==> src/rtl/cdb_arbiter.sv <==
// Rotating-priority arbiter sharing NUM_PORTS CDB/ROB completion ports among
// NUM_REQ FU result requesters, with a one-cycle registered completion stage.
module cdb_arbiter #(
  parameter int NUM_REQ   = 4,
  parameter int NUM_PORTS = 2,
  parameter int ROBN_W    = 5,
  parameter int PRN_W     = 6,
  parameter int XLEN      = 32,
  localparam int PTR_W    = (NUM_REQ > 1) ? $clog2(NUM_REQ) : 1
) (
  input  logic                        clock,
  input  logic                        reset,
  input  logic                        squash,
  input  logic [NUM_REQ-1:0]          req_valid,
  input  logic [NUM_REQ*ROBN_W-1:0]   req_robn,
  input  logic [NUM_REQ*PRN_W-1:0]    req_prn,
  input  logic [NUM_REQ*XLEN-1:0]     req_data,
  input  logic [NUM_REQ-1:0]          req_taken,
  input  logic [NUM_REQ*XLEN-1:0]     req_target,
  output logic [NUM_REQ-1:0]          req_ready,
  output logic [NUM_PORTS-1:0]        cdb_valid,
  output logic [NUM_PORTS*ROBN_W-1:0] cdb_robn,
  output logic [NUM_PORTS*PRN_W-1:0]  cdb_prn,
  output logic [NUM_PORTS*XLEN-1:0]   cdb_data,
  output logic [NUM_PORTS-1:0]        cdb_taken,
  output logic [NUM_PORTS*XLEN-1:0]   cdb_target,
  output logic [PTR_W-1:0]            prio_ptr
);

  logic [PTR_W-1:0]            r_ptr;
  logic [NUM_PORTS-1:0]        r_cdb_valid;
  logic [NUM_PORTS*ROBN_W-1:0] r_cdb_robn;
  logic [NUM_PORTS*PRN_W-1:0]  r_cdb_prn;
  logic [NUM_PORTS*XLEN-1:0]   r_cdb_data;
  logic [NUM_PORTS-1:0]        r_cdb_taken;
  logic [NUM_PORTS*XLEN-1:0]   r_cdb_target;

  logic [NUM_REQ-1:0]          w_grant;
  logic [PTR_W-1:0]            w_last;
  logic [PTR_W:0]              w_sum;
  logic [PTR_W-1:0]            w_idx;
  int unsigned                 w_rank;
  logic                        w_hs;
  logic [NUM_PORTS-1:0]        w_nxt_valid;
  logic [NUM_PORTS*ROBN_W-1:0] w_nxt_robn;
  logic [NUM_PORTS*PRN_W-1:0]  w_nxt_prn;
  logic [NUM_PORTS*XLEN-1:0]   w_nxt_data;
  logic [NUM_PORTS-1:0]        w_nxt_taken;
  logic [NUM_PORTS*XLEN-1:0]   w_nxt_target;

  // Walk the ring once from r_ptr; the k-th valid requester found owns port k.
  // Squash suppresses every grant, so unused/squashed ports load zeros.
  always_comb begin
    w_grant      = '0;
    w_last       = r_ptr;
    w_sum        = '0;
    w_idx        = '0;
    w_rank       = 0;
    w_nxt_valid  = '0;
    w_nxt_robn   = '0;
    w_nxt_prn    = '0;
    w_nxt_data   = '0;
    w_nxt_taken  = '0;
    w_nxt_target = '0;
    for (int unsigned j = 0; j < NUM_REQ; j++) begin
      w_sum = {1'b0, r_ptr} + (PTR_W+1)'(j);
      if (w_sum >= (PTR_W+1)'(NUM_REQ))
        w_sum = w_sum - (PTR_W+1)'(NUM_REQ);
      w_idx = w_sum[PTR_W-1:0];
      if (req_valid[w_idx] && !squash && (w_rank < NUM_PORTS)) begin
        w_grant[w_idx] = 1'b1;
        w_last         = w_idx;
        for (int unsigned k = 0; k < NUM_PORTS; k++) begin
          if (w_rank == k) begin
            w_nxt_valid[k]                    = 1'b1;
            w_nxt_robn[k*ROBN_W +: ROBN_W]    = req_robn[int'(w_idx)*ROBN_W +: ROBN_W];
            w_nxt_prn[k*PRN_W +: PRN_W]       = req_prn[int'(w_idx)*PRN_W +: PRN_W];
            w_nxt_data[k*XLEN +: XLEN]        = req_data[int'(w_idx)*XLEN +: XLEN];
            w_nxt_taken[k]                    = req_taken[w_idx];
            w_nxt_target[k*XLEN +: XLEN]      = req_target[int'(w_idx)*XLEN +: XLEN];
          end
        end
        w_rank = w_rank + 1;
      end
    end
  end

  assign w_hs      = |w_grant;
  assign req_ready = w_grant & {NUM_REQ{~reset}};

  always_ff @(posedge clock or posedge reset) begin
    if (reset) begin
      r_ptr        <= '0;
      r_cdb_valid  <= '0;
      r_cdb_robn   <= '0;
      r_cdb_prn    <= '0;
      r_cdb_data   <= '0;
      r_cdb_taken  <= '0;
      r_cdb_target <= '0;
    end else begin
      r_cdb_valid  <= w_nxt_valid;
      r_cdb_robn   <= w_nxt_robn;
      r_cdb_prn    <= w_nxt_prn;
      r_cdb_data   <= w_nxt_data;
      r_cdb_taken  <= w_nxt_taken;
      r_cdb_target <= w_nxt_target;
      if (w_hs) begin
        if (w_last == PTR_W'(NUM_REQ - 1))
          r_ptr <= '0;
        else
          r_ptr <= w_last + 1'b1;
      end
    end
  end

  assign cdb_valid  = r_cdb_valid;
  assign cdb_robn   = r_cdb_robn;
  assign cdb_prn    = r_cdb_prn;
  assign cdb_data   = r_cdb_data;
  assign cdb_taken  = r_cdb_taken;
  assign cdb_target = r_cdb_target;
  assign prio_ptr   = r_ptr;

endmodule
==> config.mk <==
export PLATFORM = asap7
export DESIGN_NAME = cdb_arbiter
export DESIGN_NICKNAME = d
export VERILOG_FILES = /design/src/rtl/cdb_arbiter.sv
export SDC_FILE = /design/constraint.sdc
export NUM_CORES = 1
export LEC_CHECK = 0
export BUFFER_PORTS_ARGS = -buffer_cell BUFx4_ASAP7_75t_R
export CORE_ASPECT_RATIO = 1.1
export CORE_MARGIN = 1
export CORE_UTILIZATION = 25
export CORNER = BC
export CTS_CLUSTER_SIZE = 8
export DETAILED_ROUTE_END_ITERATION = 8
export HOLD_SLACK_MARGIN = 15.0
export RECOVER_POWER = 25
export SYNTH_ARGS = -nofsm -noshare
export SYNTH_HDL_FRONTEND = slang
export SYNTH_SLANG_ARGS = --single-unit
==> constraint.sdc <==
# times in ps, capacitances in fF
create_clock -name clock -period 450 [get_ports clock]
set_input_delay 22.5 -clock clock [delete_from_list [all_inputs] [get_ports clock]]
set_output_delay 22.5 -clock clock [all_outputs]
set_load 0.5 [all_outputs]
Word level (Yosys, flattened, before mapping)
Cells that the tools add are included.
{"block": "totals", "elab_cells": 181, "inputBits": 311, "register_bits": 156}
{"block": "op_classes", "shifts": 16, "magnitude_cmp": 15, "n_reduce_logical": 16, "muxes": 100, "addsub": 10, "n_eq_ne": 4, "mul": 8, "bitwise": 5}
{"op": "128-bit by 8-bit variable part select with 32-bit output", "n": 8}
{"op": "32-bit 2-to-1 mux", "n": 16}
{"op": "64-bit 2-to-1 mux", "n": 6}
{"op": "32-bit by 1-bit == test with 1-bit output, second input constant", "n": 3}
{"op": "32-bit zero test", "n": 3}
{"op": "32-bit by 2-bit less-than comparator with 1-bit output, second input constant", "n": 3}
{"op": "24-bit by 6-bit variable part select with 6-bit output", "n": 4}
{"op": "20-bit by 6-bit variable part select with 5-bit output", "n": 4}
{"op": "32-bit by 1-bit adder with 32-bit output, second input constant", "n": 2}
{"op": "6-bit 2-to-1 mux", "n": 7}
{"op": "12-bit 2-to-1 mux", "n": 3}
{"op": "5-bit 2-to-1 mux", "n": 7}
{"op": "10-bit 2-to-1 mux", "n": 3}
{"op": "2-bit 2-to-1 mux", "n": 15}
{"op": "1-bit 2-to-1 mux", "n": 27}
{"op": "2-bit by 3-bit multiplier with 5-bit output, second input constant", "n": 4}
{"op": "1-bit binary-select mux with 2-bit select", "n": 8}
{"op": "2-bit by 2-bit multiplier with 4-bit output, second input constant", "n": 4}
{"op": "4-bit 2-to-1 mux", "n": 4}
{"op": "2-bit by 3-bit less-than comparator with 1-bit output, second input constant", "n": 4}
{"op": "4-bit OR", "n": 3}
{"op": "1-bit logical AND", "n": 11}
{"op": "3-bit >= comparator, second input constant", "n": 3}
{"op": "1-bit demux with 2-bit select", "n": 4}
{"op": "other kinds (11)", "n": 18}

Logic depth before layout (Yosys ltp)
Gate-level depths: netlist of the first run.
{"block": "logic_depth", "depth_word": 17, "mapped_depth": 11, "ltp_nobuf": 6}

Worst setup path before layout of the first run
No wires, ideal clock.
{"block": "synth_timing", "kind": "in2out", "start": "in reset", "end": "out req_ready[1]", "stages": 2, "path_slack_ps": 20.3, "t_arrival_ps": 407.2, "path_cell_list": "INVx1 -> OA21x2"}
{"block": "synth_between", "elab_chain_cells": 2}
{"element": "start, declared", "line_no": "12", "rtl": "input logic reset,"}
{"element": "1-bit NOT", "line_no": "89", "rtl": "assign req_ready = w_grant & {NUM_REQ{~reset}};"}
{"element": "4-bit AND", "line_no": "89"}
{"element": "end, declared", "line_no": "20", "rtl": "output logic [NUM_REQ-1:0] req_ready,"}
Every way passes these cells.

Final worst setup path of the first run
{"block": "layout_timing", "start": "reg r_ptr[1] (netlist: prio_ptr[1])", "end": "out req_ready[1]"}
{"block": "layout_between", "elab_chain_cells": 16, "word_cells_on_any_way": 66, "cone_classes": "add/sub: 9; order compare: 15; mux: 27; bitwise: 4; reduce/logical: 11"}
{"element": "start, declared", "line_no": "30", "rtl": "logic [PTR_W-1:0] r_ptr;"}
{"element": "start signal, assigned", "line_no": "111", "rtl": "r_ptr <= w_last + 1'b1;"}
{"element": "2-bit by 3-bit >= comparator with 1-bit output / 2-bit by 1-bit subtractor with 2-bit output (equally long branches)", "line_no": "67, 68"}
{"element": "2-bit 2-to-1 mux", "line_no": "67", "rtl": "if (w_sum >= (PTR_W+1)'(NUM_REQ))"}
{"element": "1-bit binary-select mux with 2-bit select", "line_no": "70", "rtl": "if (req_valid[w_idx] && !squash && (w_rank < NUM_PORTS)) begin"}
{"element": "1-bit 2-to-1 mux (implied by the code)", "line_no": "70"}
{"element": "1-bit logical AND", "line_no": "70"}
{"element": "1-bit 2-to-1 mux", "line_no": "70"}
{"element": "32-bit by 2-bit less-than comparator with 1-bit output", "line_no": "70"}
{"element": "1-bit logical AND", "line_no": "70"}
{"element": "32-bit 2-to-1 mux", "line_no": "70"}
{"element": "32-bit by 2-bit less-than comparator with 1-bit output", "line_no": "70"}
{"element": "1-bit logical AND", "line_no": "70"}
{"element": "32-bit 2-to-1 mux", "line_no": "70"}
{"element": "32-bit by 2-bit less-than comparator with 1-bit output", "line_no": "70"}
{"element": "1-bit logical AND", "line_no": "70"}
{"element": "4-bit 2-to-1 mux *", "line_no": "70"}
{"element": "4-bit AND *", "line_no": "89"}
Mark *: on every way between the ends. The rest lies on a longest branch, timed or not. The select of a mux whose other input is x is not followed.

==> metrics.txt, run 1 <==
P&R area growth vs syn 36.9%; failing checks capacitance limit, slew limit; crit path to req_ready[1]; RSZ-0062 raised after global routing false; crit path DAT approximately 410 ps; Max Cap Viol 1; Req. time, crit path roughly 430 ps; Fillers 5246; Max IR drop VDD 0.00823 V; Hold Startpoint req_data[31]; fraction of registers with async set/reset 100%; Worst R2R Start prio_ptr[0]; root buffer cell BUFx8; most common cell after layout, fill and taps aside BUFx2; CTS tree done; CTS Sinks around 160; r2r endpoint cdb_robn[4]; Synth Flop Type DFFASRHQNx1; first-pass detailed-route iteration total 4; Detail Placement HPWL 6270 µm; commonest non-fill, non-tap cells in the layout BUFx2 (524), BUFx4 (470), NAND2x1 (371); post-route setup TNS 0 ps; gr usage total slightly below 9%; synth unique cells 36; Crit Path Class flop to primary output; R2R cell count 7; Slew headroom -22.5%; H-tree depth 4; Worst setup EP type primary output; fin crit period approximately 430 ps; die width roughly 33 µm; number of global-route vias before repair about 24000; first-pass GRT wire length around 13000 µm; Antenna Diode Count 0; Syn. warnings 1; final period utilization just under 100%; r2r setup slk about 43 ps; Die Ht around 36 µm; crit path launch type flop; # DRC 0; Post-Syn Area roughly 260 µm²; pin count of the biggest net entering global routing roughly 140; CTS Hold Bufs roughly 500; post-route cell area approximately 360 µm²; PD cells 21100 mW/mm²; Starting Density about 25%; Ports ~470; Leak Pwr 200 nW; clock latency on the worst-skew pair 67 ps; final hold vios 0; Final Net Count between 3000 and 4000; Mapped Cells ~2400; Vias per Instance around 7.0; Final ANT Viol Nets 0; FP Rows around 130; RD Place Congestion ~0.57; grt ovf 0; share of cells above drive strength 1 roughly half; number of synthesized register bits around 160; cts repair resizes 0; via count 25800; Iteration-0 DRC Markers around 630; Total Wirelength around 9000 µm; Max Fanout on Critical Path 87; final slew viol count 59; Clock Path Buffers 2; DIE AREA 0.00118 mm²; outcome finished with violations; Area after DPL 314 µm²; Fmax ~2300 MHz; final setup skew about 11 ps; routed length per instance 2.41 µm; post-synthesis sequential area ratio a little under a quarter; PnR Total Power ~7.6 mW; average size of a mapped cell around 0.11 µm²; clock-pin slew on the worst setup and hold paths between 10 and 15 ps; TritonCTS Buffers 17; Hold WS ~18 ps; Crit. Startpoint prio_ptr[1]; I/O Buffers 470; worst-margin pin slew 392 ps; Hold Crit Class primary input to flop; setup bufs post-CTS 0; Core Box Area around 0.0010 mm²; Final setup viols 0
[cell usage after synthesis, types with 2 or more instances]
cell type / number / area (µm²)
AO21x1: 231 / 20.2
DFFASRHQNx1: 156 / 59.1
BUFx4f: 5 / 0.583
MAJx2: 2 / 0.262
BUFx2: 190 / 13.9
NOR3x1: 3 / 0.481
NAND2x1: 372 / 32.5
OAI21x1: 2 / 0.233
OR2x2: 4 / 0.350
OA211x2: 157 / 18.3
BUFx3: 16 / 1.40
OR3x1: 2 / 0.175
AO221x1: 73 / 10.6
NOR2x1: 149 / 13.0
OA222x2: 76 / 13.3
OR4x1: 6 / 0.612
AO211x2: 3 / 0.700
XNOR2x2: 3 / 0.481
AND2x2: 95 / 8.31
BUFx6f: 13 / 1.90
AOI21x1: 171 / 19.9
AOI22x1: 2 / 0.292
INVx1: 310 / 13.6
OA21x2: 297 / 30.3
AO222x2: 4 / 0.700
[registers in the layout, summed over array words and instances (netlist names)]
name / count
cdb_data: 64
cdb_target: 64
cdb_prn: 12
cdb_robn: 10
cdb_taken: 2
cdb_valid: 2
prio_ptr: 2
[stage by stage]
stage	cells	util, %	setup slack (ps)
3_3_place_gp	3112	30.2	83.0
4_1_cts	3643	34.4	23.7
2_1_floorplan	2508	-	20.3
5_1_grt	3664	34.6	7.25
6_report	3664	34.6	15.6
3_5_place_dp	3112	30.2	78.5
[cell families after synthesis]
kind of cell / count (synthesis) / synth area share, %
AOI/OAI and AO/OA: 1020 / 43.9
and+or+nand+nor: 635 / 21.3
buffers and inverters: 536 / 12.0
DFF: 156 / 22.5
xor gates and xnor gates: 3 / 0.183
adders and majority gates: 2 / 0.0999
other: 1 / 0.0166
[critical path, stage by stage, from the launching register on]
cell and delay [ps]:
DFFASRHQNx1 50, BUFx6f 32, OR2x2 33, OA211x2 20, OA21x2 36, NAND2x2 43
AO33x2 53, OA21x2 18, BUFx4 20
[layout make-up]
cell class	instances	area, µm²	area share [%]
sequential	156	59.1	16.4
tap	313	9.13	2.54
clock buffer	21	5.92	1.65
multi-input combinational	1660	172	47.8
timing repair buffer	1039	92.1	25.6
tie	156	6.82	1.90
clock inverter	8	0.933	0.259
inverter	311	13.7	3.81
[routing by layer]
layer / wire length, µm / share of wire (%) / vias up / track usage (%)
M1: - / - / 9947 / -
M2: 3140 / 36 / 14000 / 18.8
M3: 4330 / 49 / 1516 / 18.1
M4: 886 / 10 / 357 / 2.70
M5: 488 / 5.5 / 2 / 3.16
M6: 0 / 0 / 0 / 0
M7: 0 / 0 / - / 0
[power by group]
part           switching (mW)  internal [mW]  leakage, nW
sequential             0.0734          0.732         16.9
combinational            2.89           3.27          177
clock                   0.257          0.390         6.46
[worst min path at each step]
stage               cells past startpoint             end  slack [ps]
floorplan                               2    cdb_valid[0]          42
global placement                        2     cdb_data[0]          62
detailed placement                      2    cdb_valid[1]          64
CTS                                     6  cdb_target[49]          15
global route                            6    cdb_data[31]          15
finish                                  6    cdb_data[31]          18
No activity file was read; power rests on OpenSTA's default activity.
==> run 2, diff against run 1 <==
--- a/config.mk
+++ b/config.mk
@@ -5,13 +5,13 @@
 export SDC_FILE = /design/constraint.sdc
 export NUM_CORES = 1
 export LEC_CHECK = 0
-export BUFFER_PORTS_ARGS = -buffer_cell BUFx4_ASAP7_75t_R
 export CORE_ASPECT_RATIO = 1.1
 export CORE_MARGIN = 1
 export CORE_UTILIZATION = 25
 export CORNER = BC
 export CTS_CLUSTER_SIZE = 8
 export DETAILED_ROUTE_END_ITERATION = 8
+export DONT_BUFFER_PORTS = 1
 export HOLD_SLACK_MARGIN = 15.0
 export RECOVER_POWER = 25
 export SYNTH_ARGS = -nofsm -noshare
==> run 2 against run 1 <==
Compared with the run above:
- the run ends with slew limit, setup timing unresolved
- count of clock-buffer cells in the layout shrank 3
- non-clock buffer count shrank 2
- final cell count is essentially flat
- clock skew shrank 2.0 ps
- final area shrank 3.7%
- largest cell class unchanged
==> metrics.txt, run 2 (synthesis gave the netlist of run 1 again) <==
Max IR drop VDD 0.00635 V (-23%); Area after DPL 266 µm² (-15%); FP Rows 125 (unchanged); # DRC 0 (unchanged); dpl cells 2642 (-15%); PD cells 23200 mW/mm² (+9.6%); crit path DAT 534 ps (+122 ps); RD Place Congestion 0.566 (+0.14%); Final Net Count 3650 (-0.055%); post-route cell area 346 µm² (-3.7%); outcome finished with violations; CTS tree done; Clock Path Buffers 2 (unchanged); Leak Pwr 188 nW (-6.1%); Iteration-0 DRC Markers 690 (+9.2%); register area 59.1 µm² (unchanged); root buffer cell BUFx8; Starting Density 25.3% (unchanged); share of cells above drive strength 1 51.3% (about the same); Total Wirelength 8960 µm (+1.3%); DIE AREA 0.00118 mm² (unchanged); commonest non-fill, non-tap cells in the layout BUFx2 (988), NAND2x1 (371), INVx1 (309); cts repair resizes 0 (unchanged); RSZ-0062 raised after global routing false; first-pass detailed-route iteration total 5 (+1); Post-Layout Cell Count 3665 (+0.027%); Antenna Diode Count 0 (unchanged); Max Fanout on Critical Path 149 (+71%); Req. time, crit path 508 ps (+81 ps); grt ovf 0 (unchanged); Vias per Instance 7.20 (+2.2%); pin count of the biggest net entering global routing 150 (+7.9%); PnR Total Power 8.03 mW (+5.6%); most common cell after layout, fill and taps aside BUFx2; final setup skew 8.65 ps (-2.02 ps); crit path launch type flop; H-tree depth 4 (unchanged); Core Box Area 0.00104 mm² (unchanged); Hold Crit Class primary input to flop; post-route setup slack -25.8 ps (-41.4 ps); Crit Path Class flop to flop; Worst setup EP type flop; first-pass GRT wire length 12200 µm (-6.2%); Max Cap Viol 0 (-1); number of global-route vias before repair 21500 (-8.9%); CTS Sinks 156 (unchanged); clock-pin slew on the worst setup and hold paths 12 ps (about the same); Fillers 4887 (-6.8%); Slew headroom -22.1% (+0.39 points); I/O Buffers 0 (-100%); Final ANT Viol Nets 0 (unchanged); Final setup viols 16 (+16); final slew viol count 102 (+73%); failing checks slew limit, setup timing; final period utilization 106% (+9.2 points); P&R area growth vs syn 31.8%; final hold vios 0 (unchanged); multi-input logic area 172 µm² (unchanged); Detail Placement HPWL 6040 µm (-3.7%); Die Ht 36.0 µm (unchanged); worst-margin pin slew 391 ps (-1.24 ps); Ports 471 (unchanged); Fmax 2100 MHz (-8.7%); gr usage total 8.35% (-0.42 points); post-route setup TNS -173 ps (-173 ps); clock latency on the worst-skew pair 67 ps (about the same); via count 26400 (+2.2%); TritonCTS Buffers 17 (unchanged); fin crit period 476 ps (+41.4 ps); die width 32.9 µm (unchanged); routed length per instance 2.44 µm (+1.2%)
[run 2: cell types whose count changed in the layout (fill, tap and decap cells not counted), moves of 4 or more]
cell | before | now
INVx5 | 3 | 8
BUFx2 | 524 | 988
BUFx4 | 470 | 0
BUFx3 | 23 | 27
[run 2: power breakdown]
part	internal [mW]	leakage (nW)	switching, mW	total (mW)
Sequential	0.732	16.9	0.0786	0.811
Combinational	3.53	164	3.01	6.55
Clock	0.380	6.75	0.292	0.672
[run 2: worst paths after layout]
| kind | from | end | slack, ps | cells past startpoint |
|---|---|---|---|---|
| worst max register to register | prio_ptr[1] | cdb_data[56] | -26 | 13 |
| min in group asynchronous | reset | cdb_target[28] | 31 | 5 |
| worst min register to register | prio_ptr[1] | prio_ptr[1] | 93 | 3 |
| worst min-delay path | req_target[54] | cdb_target[22] | 17 | 6 |
| max in group asynchronous | reset | cdb_target[4] | 311 | 6 |
| worst max-delay path | prio_ptr[1] | cdb_data[56] | -26 | 13 |
[run 2: cell type report]
| cell class | count | share of cell area (%) |
|---|---|---|
| Tap cell | 313 | 2.63 |
| Multi-Input combinational cell | 1660 | 49.7 |
| Timing Repair Buffer | 1037 | 22.4 |
| Clock inverter | 14 | 0.669 |
| Tie cell | 156 | 1.97 |
| Inverter | 311 | 3.96 |
| Sequential cell | 156 | 17.1 |
| Clock buffer | 18 | 1.58 |
[run 2: worst max-delay path: stages (launching register included)]
cell and delay, ps:
DFFASRHQNx1 42, BUFx6f 18, BUFx6f 21, BUFx6f 45
NAND2x1 54, BUFx2 22, OA21x2 15, BUFx2 18
NAND2x1 7, OA21x2 20, BUFx2 16, AO221x1 20
BUFx2 14, BUFx2 12
[run 2: through the flow]
stage | util [%] | hold WS, ps | setup slack, ps
2_1_floorplan | - | 41.7 | 20.3
3_3_place_gp | 25.6 | 31.9 | 93.3
3_5_place_dp | 25.6 | 30.9 | 91.9
4_1_cts | 30.1 | -13.8 | 43.4
5_1_grt | 33.3 | 14.6 | 18.8
6_report | 33.3 | 17.4 | -25.8
[run 2: per-layer routing]
layer,routed length (µm),global-route usage (%)
M2,2750,16.8
M3,4420,16.8
M4,1230,3.49
M5,553,3.86
M6,3,0.0158
M7,0,0.00930
[run 2: repair_timing]
item / in CTS / in global routing
endpoints found under the hold margin: 227 / 153
endpoints found under the setup margin: 0 / 23
hold buffers: 536 / 450
setup buffers: 0 / 4
==> run 3, diff against run 2 <==
--- a/config.mk
+++ b/config.mk
@@ -5,6 +5,7 @@
 export SDC_FILE = /design/constraint.sdc
 export NUM_CORES = 1
 export LEC_CHECK = 0
+export CAP_MARGIN = 20
 export CORE_ASPECT_RATIO = 1.1
 export CORE_MARGIN = 1
 export CORE_UTILIZATION = 25
==> constraint.sdc (replaced) <==
# times in ps, capacitances in fF
create_clock -name clock -period 520 [get_ports clock]
set_input_delay 26 -clock clock [delete_from_list [all_inputs] [get_ports clock]]
set_output_delay 26 -clock clock [all_outputs]
set_load 0.5 [all_outputs]
==> run 3 against run 2 <==
Compared with the run above:
- the flow still finishes with violations (slew limit, setup timing)
- core utilization down 1.1 points
- worst hold slack worse by 1.6 ps
- routed wire length is 2.3% lower
- die area stayed put
- final cell count fell by 4.5%
- sequential share of layout area grew 0.60 points
- global-route usage is 0.070 points lower
- register-to-register slack better by 11 ps
- sequential power is 13% lower
- largest cell class unchanged
- largest power group unchanged
==> metrics.txt, run 3 (synthesis gave the netlist of run 1 again) <==
share of cells above drive strength 1 48.7% (-2.5 points); final setup skew 6.61 ps (-2.04 ps); commonest non-fill, non-tap cells in the layout BUFx2 (836), NAND2x1 (371), INVx1 (309); clock latency on the worst-skew pair 63 ps (-4 ps); Max Cap Viol 0 (unchanged); worst-margin pin slew 360 ps (-30.8 ps); pre-CTS setup slack 109 ps (+17.2 ps); final hold vios 0 (unchanged); Core Box Area 0.00104 mm² (unchanged); Req. time, crit path 564 ps (+56 ps); Max Fanout on Critical Path 135 (-9.4%); routed length on M3 4300 µm (-2.6%); crit path DAT 579 ps (+45 ps); clock-pin slew on the worst setup and hold paths 15 ps (+3 ps); M2 wire length 2840 µm (+3.3%); Leak Pwr 180 nW (-4.3%); Iteration-0 DRC Markers 660 (-4.3%); Fmax 1870 MHz (-11%); Final setup viols 12 (-4); fin crit period 535 ps (+59.1 ps); crit path launch type flop; Final Net Count 3485 (-4.5%); Clock Path Buffers 2 (unchanged); PnR Total Power 6.77 mW (-16%); RD Place Congestion 0.571 (+0.78%); Crit Path Class flop to flop; WHS Endpoint cdb_data[54]; Die Ht 36.0 µm (unchanged); pin count of the biggest net entering global routing 139 (-7.3%); first-pass detailed-route iteration total 4 (-1); Worst R2R Start prio_ptr[0]; Vias per Instance 7.30 (+1.3%); failing checks slew limit, setup timing; CTS Hold Bufs 535 (-0.19%); Starting Density 25.3% (unchanged); CTS Sinks 156 (unchanged); routed length per instance 2.50 µm (+2.3%); r2r setup slk -15 ps (+11 ps); r2r endpoint cdb_target[31]; Slew headroom -12.4% (+9.6 points); P&R area growth vs syn 27.4%; Antenna Diode Count 0 (unchanged); gr usage total 8.28% (-0.070 points); Hold Startpoint req_data[22]; grt ovf 0 (unchanged); root buffer cell BUFx8; WL M4 1100 µm (-11%); cts repair resizes 0 (unchanged); die width 32.9 µm (unchanged); setup bufs post-CTS 0 (unchanged); Detail Placement HPWL 5890 µm (-2.4%); CTS tree done; # DRC 0 (unchanged); Max IR drop VDD 0.00515 V (-19%); Ports 471 (unchanged); Worst setup EP type flop; hold path depth 5 (-1); first-pass GRT wire length 12200 µm (-0.26%); number of global-route vias before repair 21600 (+0.52%); Area after DPL 265 µm² (-0.34%); via count 25500 (-3.3%); final period utilization 103% (-2.9 points); PD cells 20200 mW/mm² (-13%); Total Wirelength 8750 µm (-2.3%); outcome finished with violations; most common cell after layout, fill and taps aside BUFx2; post-route cell area 335 µm² (-3.4%); FP Rows 125 (unchanged); Final ANT Viol Nets 0 (unchanged); TritonCTS Buffers 17 (unchanged); H-tree depth 4 (unchanged); Hold Crit Class primary input to flop; DIE AREA 0.00118 mm² (unchanged); I/O Buffers 0 (unchanged); final slew viol count 76 (-25%); post-route setup slack -14.9 ps (+10.9 ps); R2R cell count 7 (-6); RSZ-0062 raised after global routing false
==> run 3: changes by cell type in the layout (fill, tap and decap cells not counted), sizes merged <==
cell  previous run  this run
BUF           1055       891
INV            321       319
==> run 3: per-layer routing <==
metal | track usage, % | part of all wire [%]
M2 | 16.9 | 32
M3 | 16.7 | 49
M4 | 3.50 | 13
M5 | 3.43 | 5.8
M6 | 0 | 0
M7 | 0 | 0
==> run 3: how the worst max path moves through the flow <==
stage	start	to	slack [ps]	depth (start not counted)
after CTS	prio_ptr[0]	req_ready[1]	82	6
after detailed placement	prio_ptr[0]	cdb_data[58]	109	7
final	prio_ptr[0]	cdb_target[31]	-15	7
after floorplan	reset	req_ready[1]	83	2
after global placement	prio_ptr[0]	cdb_data[58]	115	7
after global routing	prio_ptr[0]	cdb_target[31]	10	7
==> run 3: cell type report <==
cell class / instances / area, µm²
fillers: 4994 / 706
multi-input cells: 1660 / 172
repair buffers: 872 / 66.0
flip-flops and latches: 156 / 59.1
inverters: 311 / 13.7
well taps: 313 / 9.13
tie cells: 156 / 6.82
clock buffers: 19 / 5.72
clock inverters: 12 / 2.06
==> run 3: power breakdown <==
group	internal (mW)	switching [mW]	total [mW]
clock	0.336	0.242	0.578
sequential	0.634	0.0701	0.704
combinational	2.93	2.56	5.49
==> run 3: worst max-delay path: stages (launching register included) <==
cell and delay (ps):
DFFASRHQNx1 60, BUFx6f 42, BUFx6f 60, OA211x2 101, AO21x1 18, OA222x2 23, AOI21x1 9, BUFx2 14
==> run 3: per-stage QoR <==
| step | hold slack [ps] | utilization (%) | setup TNS [ps] | cells |
|---|---|---|---|---|
| detailed placement | 33.3 | 25.5 | 0 | 2631 |
| global placement | 33.7 | 25.5 | 0 | 2631 |
| global route | 15.0 | 32.2 | 0 | 3499 |
| finish | 15.8 | 32.2 | -105 | 3499 |
| floorplan | 45.2 | - | 0 | 2508 |
| CTS | -10.1 | 30.0 | 0 | 3197 |
